<file path="config.mk">
export PLATFORM = asap7
export DESIGN_NAME = chs_sequencer_flat
export DESIGN_NICKNAME = d
export VERILOG_FILES = /design/src/rtl/chs_pkg.sv /design/src/rtl/chs_sequencer_if.sv /design/src/rtl/chs_auto_target.sv /design/src/rtl/chs_sequencer.sv /design/src/flat_wrapper.sv
export SDC_FILE = /design/constraint.sdc
export NUM_CORES = 1
export LEC_CHECK = 0
export ABC_AREA = 1
export ABC_CLOCK_PERIOD_IN_PS = 740
export BUFFER_PORTS_ARGS = -buffer_cell BUFx4_ASAP7_75t_R
export CAP_MARGIN = 20
export CORE_ASPECT_RATIO = 0.7
export CORE_MARGIN = 0.75
export CORE_UTILIZATION = 30
export CORNER = TC
export DETAILED_ROUTE_END_ITERATION = 10
export PLACE_DENSITY = 0.46
export REMOVE_ABC_BUFFERS = 1
export SYNTH_ARGS = -nofsm -noshare
export SYNTH_HDL_FRONTEND = slang
export SYNTH_SLANG_ARGS = --single-unit
</file>
<file path="constraint.sdc">
# times in ps, capacitances in fF
create_clock -name clk -period 740 [get_ports clk]
set_input_delay 74 -clock clk [delete_from_list [all_inputs] [get_ports clk]]
set_output_delay 74 -clock clk [all_outputs]
set_load 1 [all_outputs]
</file>
<file path="src/rtl/chs_pkg.sv">
// Shared constants for the cool/heat sequencer: FSM encodings, chs_conf
// field positions, mode values and parameter defaults.
package chs_pkg;

   localparam logic [1:0] ST_IDLE  = 2'd0;
   localparam logic [1:0] ST_RAMP  = 2'd1;
   localparam logic [1:0] ST_HOLD  = 2'd2;
   localparam logic [1:0] ST_DWELL = 2'd3;

   localparam logic [1:0] AUTO_OFF  = 2'd0;
   localparam logic [1:0] AUTO_COOL = 2'd1;
   localparam logic [1:0] AUTO_HEAT = 2'd2;

   localparam int unsigned CONF_EN        = 5;
   localparam int unsigned CONF_MODE      = 4;
   localparam int unsigned CONF_POWER_MSB = 3;
   localparam int unsigned CONF_POWER_LSB = 0;

   localparam logic MODE_COOL = 1'b1;
   localparam logic MODE_HEAT = 1'b0;

   localparam int unsigned RAMP_DIV_DEF  = 16;
   localparam int unsigned DWELL_CYC_DEF = 64;

   // |a-b| clamped to the 4-bit power range
   function automatic logic [3:0] sat_power(input logic [7:0] a, input logic [7:0] b);
      logic [7:0] diff;
      diff = (a >= b) ? (a - b) : (b - a);
      return (diff > 8'd15) ? 4'hF : diff[3:0];
   endfunction

endpackage

</file>
<file path="src/rtl/chs_sequencer_if.sv">
// Manual-command valid/ready channel into the sequencer.
interface chs_sequencer_if;

   logic       man_valid;
   logic [5:0] man_cmd;
   logic       man_ready;

   modport master (output man_valid, output man_cmd, input man_ready);
   modport slave  (input man_valid, input man_cmd, output man_ready);

endinterface

</file>
<file path="src/rtl/chs_auto_target.sv">
// Thermostat hysteresis: registered off/cool/heat decision plus the
// saturated power request that goes with it.
module chs_auto_target
   import chs_pkg::*;
(
   input  logic       clk,
   input  logic       arst,
   input  logic [7:0] temp,
   input  logic [7:0] setpoint,
   input  logic [3:0] hyst,
   output logic       mode,
   output logic [3:0] power
);

   logic [1:0] state;
   logic [1:0] state_d;
   logic [8:0] t9;
   logic [8:0] s9;
   logic [8:0] h9;

   assign t9 = {1'b0, temp};
   assign s9 = {1'b0, setpoint};
   assign h9 = {5'b0, hyst};

   always_comb begin
      state_d = state;
      case (state)
         AUTO_OFF: begin
            if (t9 > s9 + h9)      state_d = AUTO_COOL;
            else if (t9 + h9 < s9) state_d = AUTO_HEAT;
         end
         AUTO_COOL: if (!(t9 > s9)) state_d = AUTO_OFF;
         AUTO_HEAT: if (!(t9 < s9)) state_d = AUTO_OFF;
         default:   state_d = AUTO_OFF;
      endcase
   end

   // Power is registered alongside the decision so both move together.
   always_ff @(posedge clk or negedge arst) begin
      if (!arst) begin
         state <= AUTO_OFF;
         mode  <= MODE_HEAT;
         power <= '0;
      end else begin
         state <= state_d;
         mode  <= (state_d == AUTO_COOL) ? MODE_COOL : MODE_HEAT;
         power <= (state_d == AUTO_OFF) ? 4'h0 : sat_power(temp, setpoint);
      end
   end

endmodule

</file>
<file path="src/rtl/chs_sequencer.sv">
// Cool/heat power sequencer: ramps power one step at a time, and forces an
// off-time dwell before any mode reversal or shutdown.
module chs_sequencer
   import chs_pkg::*;
#(
   parameter int unsigned RAMP_DIV  = RAMP_DIV_DEF,
   parameter int unsigned DWELL_CYC = DWELL_CYC_DEF
) (
   input  logic           clk,
   input  logic           arst,
   input  logic [7:0]     temp,
   input  logic [7:0]     setpoint,
   input  logic [3:0]     hyst,
   chs_sequencer_if.slave man,
   output logic [7:0]     chs_conf,
   output logic           busy
);

   localparam int unsigned DIV_W = (RAMP_DIV > 1) ? $clog2(RAMP_DIV) : 1;
   localparam int unsigned DW_W  = (DWELL_CYC > 1) ? $clog2(DWELL_CYC) : 1;
   localparam logic [DIV_W-1:0] DIV_LAST   = DIV_W'(RAMP_DIV - 1);
   localparam logic [DW_W-1:0]  DWELL_LAST = DW_W'(DWELL_CYC - 1);

   logic [1:0]       state;
   logic             cur_mode;
   logic [3:0]       cur_power;
   logic [DIV_W-1:0] div_cnt;
   logic [DW_W-1:0]  dwell_cnt;
   logic             ovr;
   logic             man_mode;
   logic [3:0]       man_power;
   logic             auto_mode;
   logic [3:0]       auto_power;
   logic             tgt_mode;
   logic [3:0]       tgt_power;
   logic [3:0]       desired;
   logic [3:0]       step_power;
   logic             en;
   logic [7:0]       conf_d;

   chs_auto_target u_auto (
      .clk      (clk),
      .arst     (arst),
      .temp     (temp),
      .setpoint (setpoint),
      .hyst     (hyst),
      .mode     (auto_mode),
      .power    (auto_power)
   );

   assign man.man_ready = (state != ST_DWELL);
   assign busy          = (state != ST_IDLE);
   assign en            = (state == ST_RAMP) || (state == ST_HOLD);

   always_comb begin
      tgt_mode   = ovr ? man_mode  : auto_mode;
      tgt_power  = ovr ? man_power : auto_power;
      // A target in the other mode pulls power to zero first.
      desired    = (tgt_mode == cur_mode) ? tgt_power : 4'h0;
      step_power = cur_power;
      if (cur_power < desired)      step_power = cur_power + 4'd1;
      else if (cur_power > desired) step_power = cur_power - 4'd1;
   end

   always_comb begin
      conf_d = '0;
      if (en) begin
         conf_d[CONF_EN]                           = 1'b1;
         conf_d[CONF_MODE]                         = cur_mode;
         conf_d[CONF_POWER_MSB:CONF_POWER_LSB]     = cur_power;
      end
   end

   always_ff @(posedge clk or negedge arst) begin
      if (!arst) begin
         ovr       <= 1'b0;
         man_mode  <= MODE_HEAT;
         man_power <= '0;
      end else if (man.man_valid && man.man_ready) begin
         ovr <= man.man_cmd[5];
         if (man.man_cmd[5]) begin
            man_mode  <= man.man_cmd[4];
            man_power <= man.man_cmd[3:0];
         end
      end
   end

   always_ff @(posedge clk or negedge arst) begin
      if (!arst) begin
         state     <= ST_IDLE;
         cur_mode  <= MODE_HEAT;
         cur_power <= '0;
         div_cnt   <= '0;
         dwell_cnt <= '0;
      end else begin
         case (state)
            ST_IDLE: begin
               if (tgt_power != 4'h0) begin
                  cur_mode <= tgt_mode;
                  div_cnt  <= '0;
                  state    <= ST_RAMP;
               end
            end
            ST_RAMP: begin
               if (div_cnt == DIV_LAST) begin
                  div_cnt   <= '0;
                  dwell_cnt <= '0;
                  cur_power <= step_power;
                  if (step_power == desired)
                     state <= (desired == 4'h0) ? ST_DWELL : ST_HOLD;
               end else begin
                  div_cnt <= div_cnt + 1'b1;
               end
            end
            ST_HOLD: begin
               if ({tgt_mode, tgt_power} != {cur_mode, cur_power}) begin
                  div_cnt <= '0;
                  state   <= ST_RAMP;
               end
            end
            default: begin
               if (dwell_cnt == DWELL_LAST) begin
                  dwell_cnt <= '0;
                  if (tgt_power != 4'h0) begin
                     cur_mode <= tgt_mode;
                     div_cnt  <= '0;
                     state    <= ST_RAMP;
                  end else begin
                     state <= ST_IDLE;
                  end
               end else begin
                  dwell_cnt <= dwell_cnt + 1'b1;
               end
            end
         endcase
      end
   end

   always_ff @(posedge clk or negedge arst) begin
      if (!arst) chs_conf <= 8'h00;
      else       chs_conf <= conf_d;
   end

endmodule

</file>
<file path="src/flat_wrapper.sv">
// flat-port wrapper written by rule: the top's interface ports become plain ports
module chs_sequencer_flat import chs_pkg::*;
#(
   parameter int unsigned RAMP_DIV  = RAMP_DIV_DEF,
   parameter int unsigned DWELL_CYC = DWELL_CYC_DEF
)
  (clk, arst, temp, setpoint, hyst, chs_conf, busy, man_man_valid, man_man_cmd, man_man_ready);
  chs_sequencer_if man_i ();
  input  logic clk;
  input  logic arst;
  input  logic [7:0] temp;
  input  logic [7:0] setpoint;
  input  logic [3:0] hyst;
  output logic [7:0] chs_conf;
  output logic busy;
  input wire logic [$bits(man_i.man_valid)-1:0] man_man_valid;
  input wire logic [$bits(man_i.man_cmd)-1:0] man_man_cmd;
  output wire logic [$bits(man_i.man_ready)-1:0] man_man_ready;
  assign man_i.man_valid = man_man_valid;
  assign man_i.man_cmd = man_man_cmd;
  assign man_man_ready = man_i.man_ready;
  chs_sequencer #(.RAMP_DIV(RAMP_DIV), .DWELL_CYC(DWELL_CYC)) u_core (.clk(clk), .arst(arst), .temp(temp), .setpoint(setpoint), .hyst(hyst), .man(man_i), .chs_conf(chs_conf), .busy(busy));
endmodule
</file>
==> qor.csv, run 1 <==
metric,value,unit
WP data arrival,534,ps
CTS tree,done,
Fin Setup TNS,0,ps
clock latency on the worst-skew pair,57,ps
worst path cell trace,"NOR2x1, INVx2, AOI21x1, OAI21x1, XOR2x1, NOR2x2, AOI21x1, NAND2x1, NAND2x1, XOR2x1, AOI21x1, NAND2x1, AOI21x1, AOI21x1",
grt total ovfl,0,
Worst Setup End Kind,flop,
# clock sinks,35,
Final HPWL DP,907,um
area grow syn2layout,13.7,%
Gate Count Post-Synth,474,
Clock Skew,3.78,ps
die width,17.6,um
P_leak,0.0403,uW
synthesized flop and latch total,35,
ys async rst share,100,%
Most used DFF post-synth,DFFASRHQNx1,
M3 wire length,421,um
Post-CTS Setup Repair Bufs,0,
Core ar.,178,sq um
Peak VDD IR,2.91,mV
Worst Path Required,779,ps
H-tree Lvls,2,
Synth area leaders,"DFFASRHQNx1, NOR2x1, NAND2x1",
worst r2r path cells,14,
root buf cell,BUFx4,
first drt pass iteration count,2,
Synth area leader,DFFASRHQNx1,
routed length on M4,67,um
fill cell count,911,
"Avg Cell Area, Syn",0.115,sq um
Routed wire per std cell,1.74,um
count of warnings emitted by yosys,1,
Initial Utilization,30.7,%
global-route wire length before repair,1780,um
Worst slew margin,59.0,%
clock buffer depth,2,
"Seq/Total Area, Yosys",24.3,%
GRT Resource Usage Total,6.13,%
CTS Buf Count,5,
via/cell ratio,6.35,
RR Endpoint,u_core.state[0],
status,"complete, no violations",
CP dominant cell by count,AOI21x1,
routed wire length,1090,um
DRT iter0 DRCs,79,
pwr dens,8500,nW/um^2
Finished Core Util,34.8,%
Syn Std Cell Area,54.6,sq um
RR Startpoint,u_core.ovr,
Crit path largest cell delay,115,ps
area share of the largest cell type after synthesis,24.3,%
max-slew violation count,0,
DRC viols,0,
final worst path period need,494,ps
routed length on M2,580,um
share of layout cells above drive strength 1,21.9,%
# diodes,0,
flop2flop setup slack,246,ps
gpl congestion,0.551,
startpoint class of the critical path,flop,
pin count of the biggest net entering global routing,36,
min-delay worst type,input port to asynchronous set/reset pin,
worst-margin pin slew,131,ps
Max Clk Rate,2020,MHz
nets,574,
Post-CTS Hold Fix Bufs,0,
Critical Path Slowest Stage Cell,DFFASRHQNx1,
post-route ant nets,0,
RSZ-0062 raised after global routing,false,
critical path type,flop to flop,
"Distinct cells, synth",42,
via count,3969,
IO buf count,36,
largest fanout on the critical path,13,
chip height,12.8,um
MaxCap Viol Count,0,
row count,41,
setup violators final,0,
number of global-route vias before repair,3684,
part of the cycle the worst path needs,66.8,%
I/O pin total,39,
post-CTS sizing,0,
Final Hold Vio Count,0,
Clock transition at path regs,25,ps
Die ar.,225,sq um
per-stage QoR:
step	power [uW]	hold WS, ps	area, sq um	worst slack (ps)	instances
6_report	528	29.0	62.1	246	625
5_1_grt	554	28.3	62.1	222	625
4_1_cts	531	30.4	62.1	245	625
3_5_place_dp	489	65.8	61.2	240	617
3_3_place_gp	488	65.6	61.2	251	617
2_1_floorplan	436	52.8	55.1	276	499
worst max-delay path: cells and delay by family, from the launching register on:
family / cells / cell delay [ps]
compound gates: 6 / 152
simple gates: 5 / 121
buf+inv: 1 / 14
flops: 1 / 115
xor+xnor: 2 / 70
final cells by class:
class | instances | area, sq um | share of cell area, %
clock buffer | 7 | 0.787 | 1.27
tap | 82 | 2.39 | 3.85
clock inverter | 1 | 0.0875 | 0.141
timing repair buffer | 36 | 3.67 | 5.92
inverter | 87 | 3.86 | 6.23
multi-input combinational | 340 | 36.4 | 58.6
tie | 37 | 1.62 | 2.61
sequential | 35 | 13.3 | 21.4
placed cells by master, fill, tap and decap left out, types with 2 or more instances in the layout:
cell	instances
INVx2	2
NAND2x1	56
OA22x2	2
AO21x1	33
AOI22x1	2
XOR2x1	2
OR3x1	2
AO32x1	6
AND2x2	19
DFFASRHQNx1	35
OAI22x1	2
TIELOx1	2
NAND3x1	2
NOR3x1	2
INVx1	84
OR5x1	2
MAJx2	2
AND3x1	8
BUFx4	41
FAx1	3
AO221x1	3
XNOR2x2	7
TIEHIx1	35
AO31x2	2
AOI221x1	2
OR4x1	2
XOR2x2	20
NOR2x1	73
OA21x2	14
OAI21x1	32
AO22x1	3
AOI21x1	32
OR2x4	2
worst max path at each step:
stage / startpoint / to / slack [ps]
finish: u_core.ovr / u_core.state[0] / 246
detailed placement: setpoint[3] / u_core.u_auto.power[0] / 240
floorplan: u_core.ovr / u_core.state[0] / 276
CTS: u_core.ovr / u_core.state[0] / 245
global route: u_core.ovr / u_core.state[0] / 222
global placement: u_core.ovr / u_core.state[0] / 251
sequential cells by signal (all words and copies together) (netlist names):
| name | flops |
|---|---|
| u_core.man_power | 4 |
| u_core.cur_mode | 1 |
| u_core.ovr | 1 |
| u_core.u_auto.power | 4 |
| u_core.dwell_cnt | 6 |
| u_core.div_cnt | 4 |
| u_core.cur_power | 4 |
| u_core.chs_conf | 6 |
| u_core.state | 2 |
| u_core.man_mode | 1 |
| u_core.u_auto.state | 2 |
layer usage:
layer  share of wire [%]  global-route usage, %  vias to the layer above
M1                     -                      -                     1611
M3                    39                   9.56                      150
M7                     0                      0                        -
M5                   1.8                   1.03                        0
M6                     0                      0                        0
M2                    53                   18.4                     2178
M4                   6.1                   1.34                       30
synthesized netlist by cell type, types with 5 or more instances:
cell,n
XNOR2x2,7
AOI21x1,32
NAND2x1,56
XOR2x2,20
INVx1,84
OAI21x1,32
OA21x2,14
AND3x1,8
BUFx2,5
NOR2x1,73
AND2x2,19
AO32x1,6
DFFASRHQNx1,35
AO21x1,33
where the power goes:
| group | total (uW) | switching (uW) | internal (uW) | leakage, uW |
|---|---|---|---|---|
| clock | 41.0 | 21.2 | 19.8 | 0.00107 |
| sequential | 117 | 30.0 | 87.1 | 0.00601 |
| combinational | 369 | 222 | 147 | 0.0332 |
cells by family (layout without fill, tap and decap cells):
| kind of cell | after synthesis | in the layout | synth area share (%) |
|---|---|---|---|
| simple gates | 172 | 172 | 28.7 |
| compound gates | 134 | 134 | 27.8 |
| buf+inv | 97 | 131 | 8.92 |
| flops | 35 | 35 | 24.3 |
| xor+xnor | 29 | 29 | 8.57 |
| fa+ha+maj | 5 | 5 | 1.60 |
| other cells | 2 | 37 | 0.160 |
Note: power is estimated with default switching activity, not from simulation.
==> run 2: changes to the inputs <==
Settings changed: ABC_CLOCK_PERIOD_IN_PS 740 to 460.
Clock period 740 ps to 460 ps, I/O delays scaled along.
==> run 2 against run 1 <==
Clock power grew 59%. Fmax grew 13%. Wire length shrank 0.83%. Worst setup slack lost 220 ps. Clock skew shrank 0.61 ps. Total power grew 62%. Non-clock buffer count grew 9. Final area grew 1.2%. Sequential share of layout area shrank 0.26 points.
==> qor.csv, run 2 (same netlist as run 1, synthesis figures left out) <==
metric,value,unit,change
status,"complete, no violations",,
root buf cell,BUFx4,,
Worst Path Required,499,ps,-280 ps
P_leak,0.0413,uW,+2.4%
IO buf count,36,,unchanged
Final Hold Vio Count,0,,unchanged
setup violators final,0,,unchanged
# diodes,0,,unchanged
MaxCap Viol Count,0,,unchanged
die width,17.6,um,unchanged
"commonest non-fill, non-tap cell in the layout",INVx1,,
routed length on M4,57,um,-15%
fill cell count,916,,+0.55%
worst r2r path cells,15,,+1
clock buffer depth,2,,unchanged
nets,583,,+1.6%
flop2flop setup slack,22,ps,-224 ps
via/cell ratio,6.33,,-0.28%
most frequent cells in the layout,"INVx1, NOR2x1, NAND2x1, BUFx4",,
post-route ant nets,0,,unchanged
startpoint class of the critical path,flop,,
pin count of the biggest net entering global routing,36,,unchanged
Worst Setup End Kind,flop,,
max-slew violation count,0,,unchanged
Hold WS,14.4,ps,-14.6 ps
area grow syn2layout,15.1,%,
crit path from,u_core.ovr,,
CTS Buf Count,5,,unchanged
Tot Pwr,857,uW,+62%
Peak VDD IR,4.65,mV,+60%
Worst slew margin,67.3,%,+8.3 points
Routed wire per std cell,1.71,um,-2.2%
DRT iter0 DRCs,58,,-27%
RR Startpoint,u_core.ovr,,
share of layout cells above drive strength 1,23.2,%,+1.3 points
clock latency on the worst-skew pair,57,ps,about the same
largest fanout on the critical path,13,,unchanged
Post-CTS Setup Repair Bufs,0,,unchanged
worst hold path cell count,2,,
Clock Skew,3.17,ps,-0.612 ps
# clock sinks,35,,unchanged
number of global-route vias before repair,3797,,+3.1%
row count,41,,unchanged
post-route cell area,62.8,sq um,+1.2%
Hold EP,u_core.man_power[2],,
Area after DPL,61.9,sq um,+1.1%
via count,4015,,+1.2%
top flop regs,"u_core.chs_conf: 6 flops, u_core.dwell_cnt: 6 flops",,
Initial Utilization,30.7,%,unchanged
chip height,12.8,um,unchanged
routed length on M2,575,um,-0.86%
DRC viols,0,,unchanged
worst-margin pin slew,105,ps,-26.6 ps
Final HPWL DP,910,um,+0.33%
post-CTS sizing,0,,unchanged
gpl congestion,0.558,,+1.4%
Post-CTS Hold Fix Bufs,0,,unchanged
HP Start,man_man_cmd[2],,
Max Clk Rate,2280,MHz,+13%
RR Endpoint,u_core.state[0],,
I/O pin total,39,,unchanged
global-route wire length before repair,1790,um,+0.73%
Die ar.,225,sq um,unchanged
Clock transition at path regs,23,ps,-3 ps
grt total ovfl,0,,unchanged
Core ar.,178,sq um,unchanged
part of the cycle the worst path needs,95.3,%,+29 points
RSZ-0062 raised after global routing,false,,
M3 wire length,426,um,+1.2%
WP data arrival,478,ps,-56 ps
routed wire length,1080,um,-0.83%
GRT Resource Usage Total,6.10,%,-0.029 points
Finished Core Util,35.3,%,+0.43 points
first drt pass iteration count,4,,+2
CTS tree,done,,
H-tree Lvls,2,,unchanged
critical path type,flop to flop,,
final worst path period need,438,ps,-55.8 ps
pwr dens,13600,nW/um^2,+60%
min-delay worst type,input port to flop,,
## run 2: changes by cell type in the layout (fill, tap and decap cells not counted), sizes merged
cell,delta
BUF,+9
## run 2: how the worst max path moves through the flow
| stage | end | cells past startpoint |
|---|---|---|
| 2_1_floorplan | u_core.state[0] | 14 |
| 3_3_place_gp | u_core.u_auto.power[0] | 17 |
| 3_5_place_dp | u_core.state[0] | 15 |
| 4_1_cts | u_core.state[0] | 15 |
| 5_1_grt | u_core.state[0] | 15 |
| 6_report | u_core.state[0] | 15 |
## run 2: power breakdown
group	leakage, uW	internal (uW)	total, uW	switching, uW
Sequential	0.00601	140	171	30.6
Combinational	0.0342	244	621	377
Clock	0.00107	31.9	65.1	33.2
Total	0.0413	416	857	440
## run 2: routing by layer
layer	up-vias	global-route usage, %	part of all wire [%]
M7	-	0	0
M6	0	0	0
M5	0	1.06	2.0
M4	32	1.32	5.3
M3	141	9.52	39
M2	2213	18.3	53
M1	1629	-	-
## run 2: area by class of cell
type | instances | area (sq um) | share of cell area (%)
Tie cell | 37 | 1.62 | 2.58
Clock buffer | 7 | 0.787 | 1.25
Timing Repair Buffer | 45 | 4.45 | 7.08
Multi-Input combinational cell | 340 | 36.4 | 57.9
Sequential cell | 35 | 13.3 | 21.1
Tap cell | 82 | 2.39 | 3.81
Inverter | 87 | 3.86 | 6.15
Clock inverter | 1 | 0.0875 | 0.139
## run 2: per-stage QoR
stage	worst slack, ps	instances	TNS [ps]
after floorplan	-4.38	499	-4.38
after global placement	23.5	625	0
after detailed placement	21.9	625	0
after CTS	21.8	633	0
after global routing	1.20	634	0
final	21.6	634	0
## run 2: worst max-delay path: stages, from the launching register on
cell and delay [ps]:
DFFASRHQNx1 58, BUFx3 36, NOR2x1 24, INVx2 10
AOI21x1 26, OAI21x1 26, XOR2x2 46, NOR2x2 20
AOI21x1 44, NAND2x1 18, NAND2x1 24, XOR2x1 30
AOI21x1 13, NAND2x1 16, AOI21x1 12, AOI21x1 14
==> run 3: changes to the inputs <==
Settings changed: CORE_UTILIZATION 30 to 60, PLACE_DENSITY 0.46 to 0.8.
==> run 3 against run 2 <==
Sequential cell count is the same. Final area shrank 0.97%. Critical endpoint unchanged. Core utilization grew 34 points. Clock skew grew 0.24 ps. Combinational power grew 1%. Non-clock buffer count is the same.
==> qor.csv, run 3 (same netlist as run 1, synthesis figures left out) <==
metric,value,unit,change
status,"complete, no violations",,
first drt pass iteration count,4,,unchanged
critical path type,flop to flop,,
H-tree Lvls,2,,unchanged
CTS tree,done,,
Max Clk Rate,2230,MHz,-2.1%
fill cell count,508,,-45%
setup violators final,0,,unchanged
GRT Resource Usage Total,10.7,%,+4.6 points
gpl congestion,0.646,,+16%
CP dominant cell by count,AOI21x1,,
P_int,418,uW,+0.36%
global-route wire length before repair,1690,um,-5.5%
RR Startpoint,u_core.ovr,,
min-delay worst type,input port to asynchronous set/reset pin,,
nets,583,,unchanged
Worst slew margin,68.1,%,+0.88 points
flop2flop setup slack,12,ps,-10 ps
most frequent cells in the layout,"INVx1, NOR2x1, NAND2x1, BUFx4",,
DRC viols,0,,unchanged
number of global-route vias before repair,3662,,-3.6%
grt total ovfl,0,,unchanged
MaxCap Viol Count,0,,unchanged
Finished Core Util,69.8,%,+34 points
Crit path largest cell delay,60,ps,+3 ps
I/O pin total,39,,unchanged
chip height,9.48,um,-26%
# diodes,0,,unchanged
RR Endpoint,u_core.state[0],,
Final Hold Vio Count,0,,unchanged
Top Family by Delay on Critical Path,compound AO/OA/AOI/OAI gates,,
worst path cell trace,"BUFx6f, NOR2x1, INVx2, AOI21x1, OAI21x1, XOR2x1, NOR2x2, AOI21x1, NAND2x1, NAND2x1, XOR2x1, AOI21x1, NAND2x1, AOI21x1, AOI21x1",,
Core ar.,89.2,sq um,-50%
root buf cell,BUFx4,,
routed wire length,1000,um,-7.2%
area grow syn2layout,14.0,%,
P_sw,445,uW,+1.1%
Gate power share,72.9,%,+0.4 points
Clock Skew,3.40,ps,+0.238 ps
IO buf count,36,,unchanged
share of layout cells above drive strength 1,23.2,%,unchanged
top flop regs,"u_core.chs_conf: 6 flops, u_core.dwell_cnt: 6 flops",,
die width,12.9,um,-27%
row count,29,,-29%
Clock transition at path regs,22,ps,about the same
final worst path period need,448,ps,+9.50 ps
clock buffer depth,2,,unchanged
Critical Path Slowest Stage Cell,DFFASRHQNx1,,
post-route ant nets,0,,unchanged
worst-margin pin slew,102,ps,-2.82 ps
Worst Path Required,499,ps,about the same
Flop pwr share,19.8,%,about the same
Peak VDD IR,3.82,mV,-18%
via count,4060,,+1.1%
Fin Setup TNS,0,ps,unchanged
Net Sw Frac,51.6,%,+0.18 points
# clock sinks,35,,unchanged
P_leak,0.0414,uW,+0.48%
"commonest non-fill, non-tap cell in the layout",INVx1,,
Initial Utilization,61.2,%,+31 points
RSZ-0062 raised after global routing,false,,
post-CTS sizing,0,,unchanged
pwr dens,13900,nW/um^2,+1.7%
pin count of the biggest net entering global routing,36,,unchanged
crit path from,u_core.ovr,,
part of the cycle the worst path needs,97.4,%,+2.1 points
largest fanout on the critical path,13,,unchanged
clock network fraction of design power,7.3,%,-0.3 points
CTS Buf Count,5,,unchanged
WP data arrival,487,ps,+10 ps
clock latency on the worst-skew pair,56,ps,about the same
max-slew violation count,0,,unchanged
Worst Path Buf+Inv,2,,unchanged
Routed wire per std cell,1.64,um,-3.6%
worst r2r path cells,15,,unchanged
DRT iter0 DRCs,80,,+38%
startpoint class of the critical path,flop,,
Final HPWL DP,859,um,-5.6%
via/cell ratio,6.66,,+5.1%
Worst Setup End Kind,flop,,
Die ar.,122,sq um,-46%
run 3: cell count changes in the layout (fill, tap and decap cells not counted), sizes merged:
cell and change:
INV +1, BUF -1
run 3: stage by stage:
| step | worst slack [ps] | cells | hold slack [ps] | total power, uW | cell area, sq um |
|---|---|---|---|---|---|
| after global routing | 0.537 | 610 | 0.131 | 900 | 62.2 |
| after detailed placement | 14.0 | 601 | 65.4 | 793 | 61.3 |
| final | 12.1 | 610 | 0.761 | 863 | 62.2 |
| after global placement | 20.6 | 601 | 65.0 | 784 | 61.3 |
| after floorplan | -4.38 | 499 | 24.8 | 701 | 55.1 |
| after CTS | 14.0 | 609 | 1.59 | 857 | 62.1 |
run 3: cell type report:
| cell class | count | area, sq um | area share (%) |
|---|---|---|---|
| Multi-Input combinational cell | 340 | 36.4 | 58.5 |
| Sequential cell | 35 | 13.3 | 21.3 |
| Timing Repair Buffer | 45 | 4.52 | 7.26 |
| Inverter | 87 | 3.86 | 6.21 |
| Tap cell | 58 | 1.69 | 2.72 |
| Tie cell | 37 | 1.62 | 2.60 |
| Clock buffer | 6 | 0.714 | 1.15 |
| Clock inverter | 2 | 0.175 | 0.281 |
run 3: power groups by stage:
stage               Sequential, uW  Combinational, uW  Clock, uW
finish                         171                629       63.0
global route                   174                658       67.6
CTS                            171                622       64.1
detailed placement             174                620          0
global placement               173                611          0
floorplan                      184                517          0
run 3: how the worst max path moves through the flow:
stage | end | cells after the start | slack, ps
2_1_floorplan | u_core.state[0] | 14 | -4
3_3_place_gp | u_core.u_auto.power[0] | 17 | 21
3_5_place_dp | u_core.u_auto.power[3] | 17 | 14
4_1_cts | u_core.state[0] | 15 | 14
5_1_grt | u_core.state[0] | 15 | 0.5
6_report | u_core.state[0] | 15 | 12
run 3: per-layer routing:
metal / track usage (%) / wire [um]
M7: 0 / 0
M2: 30.4 / 461
M3: 17.7 / 418
M5: 1.43 / 13
M4: 3.31 / 110
M6: 0 / 0
run 3: repair_timing:
| item | CTS | global route |
|---|---|---|
| setup buffers | 0 | 1 |
| hold buffers | 0 | 0 |
| setup endpoints to repair | 0 | 1 |
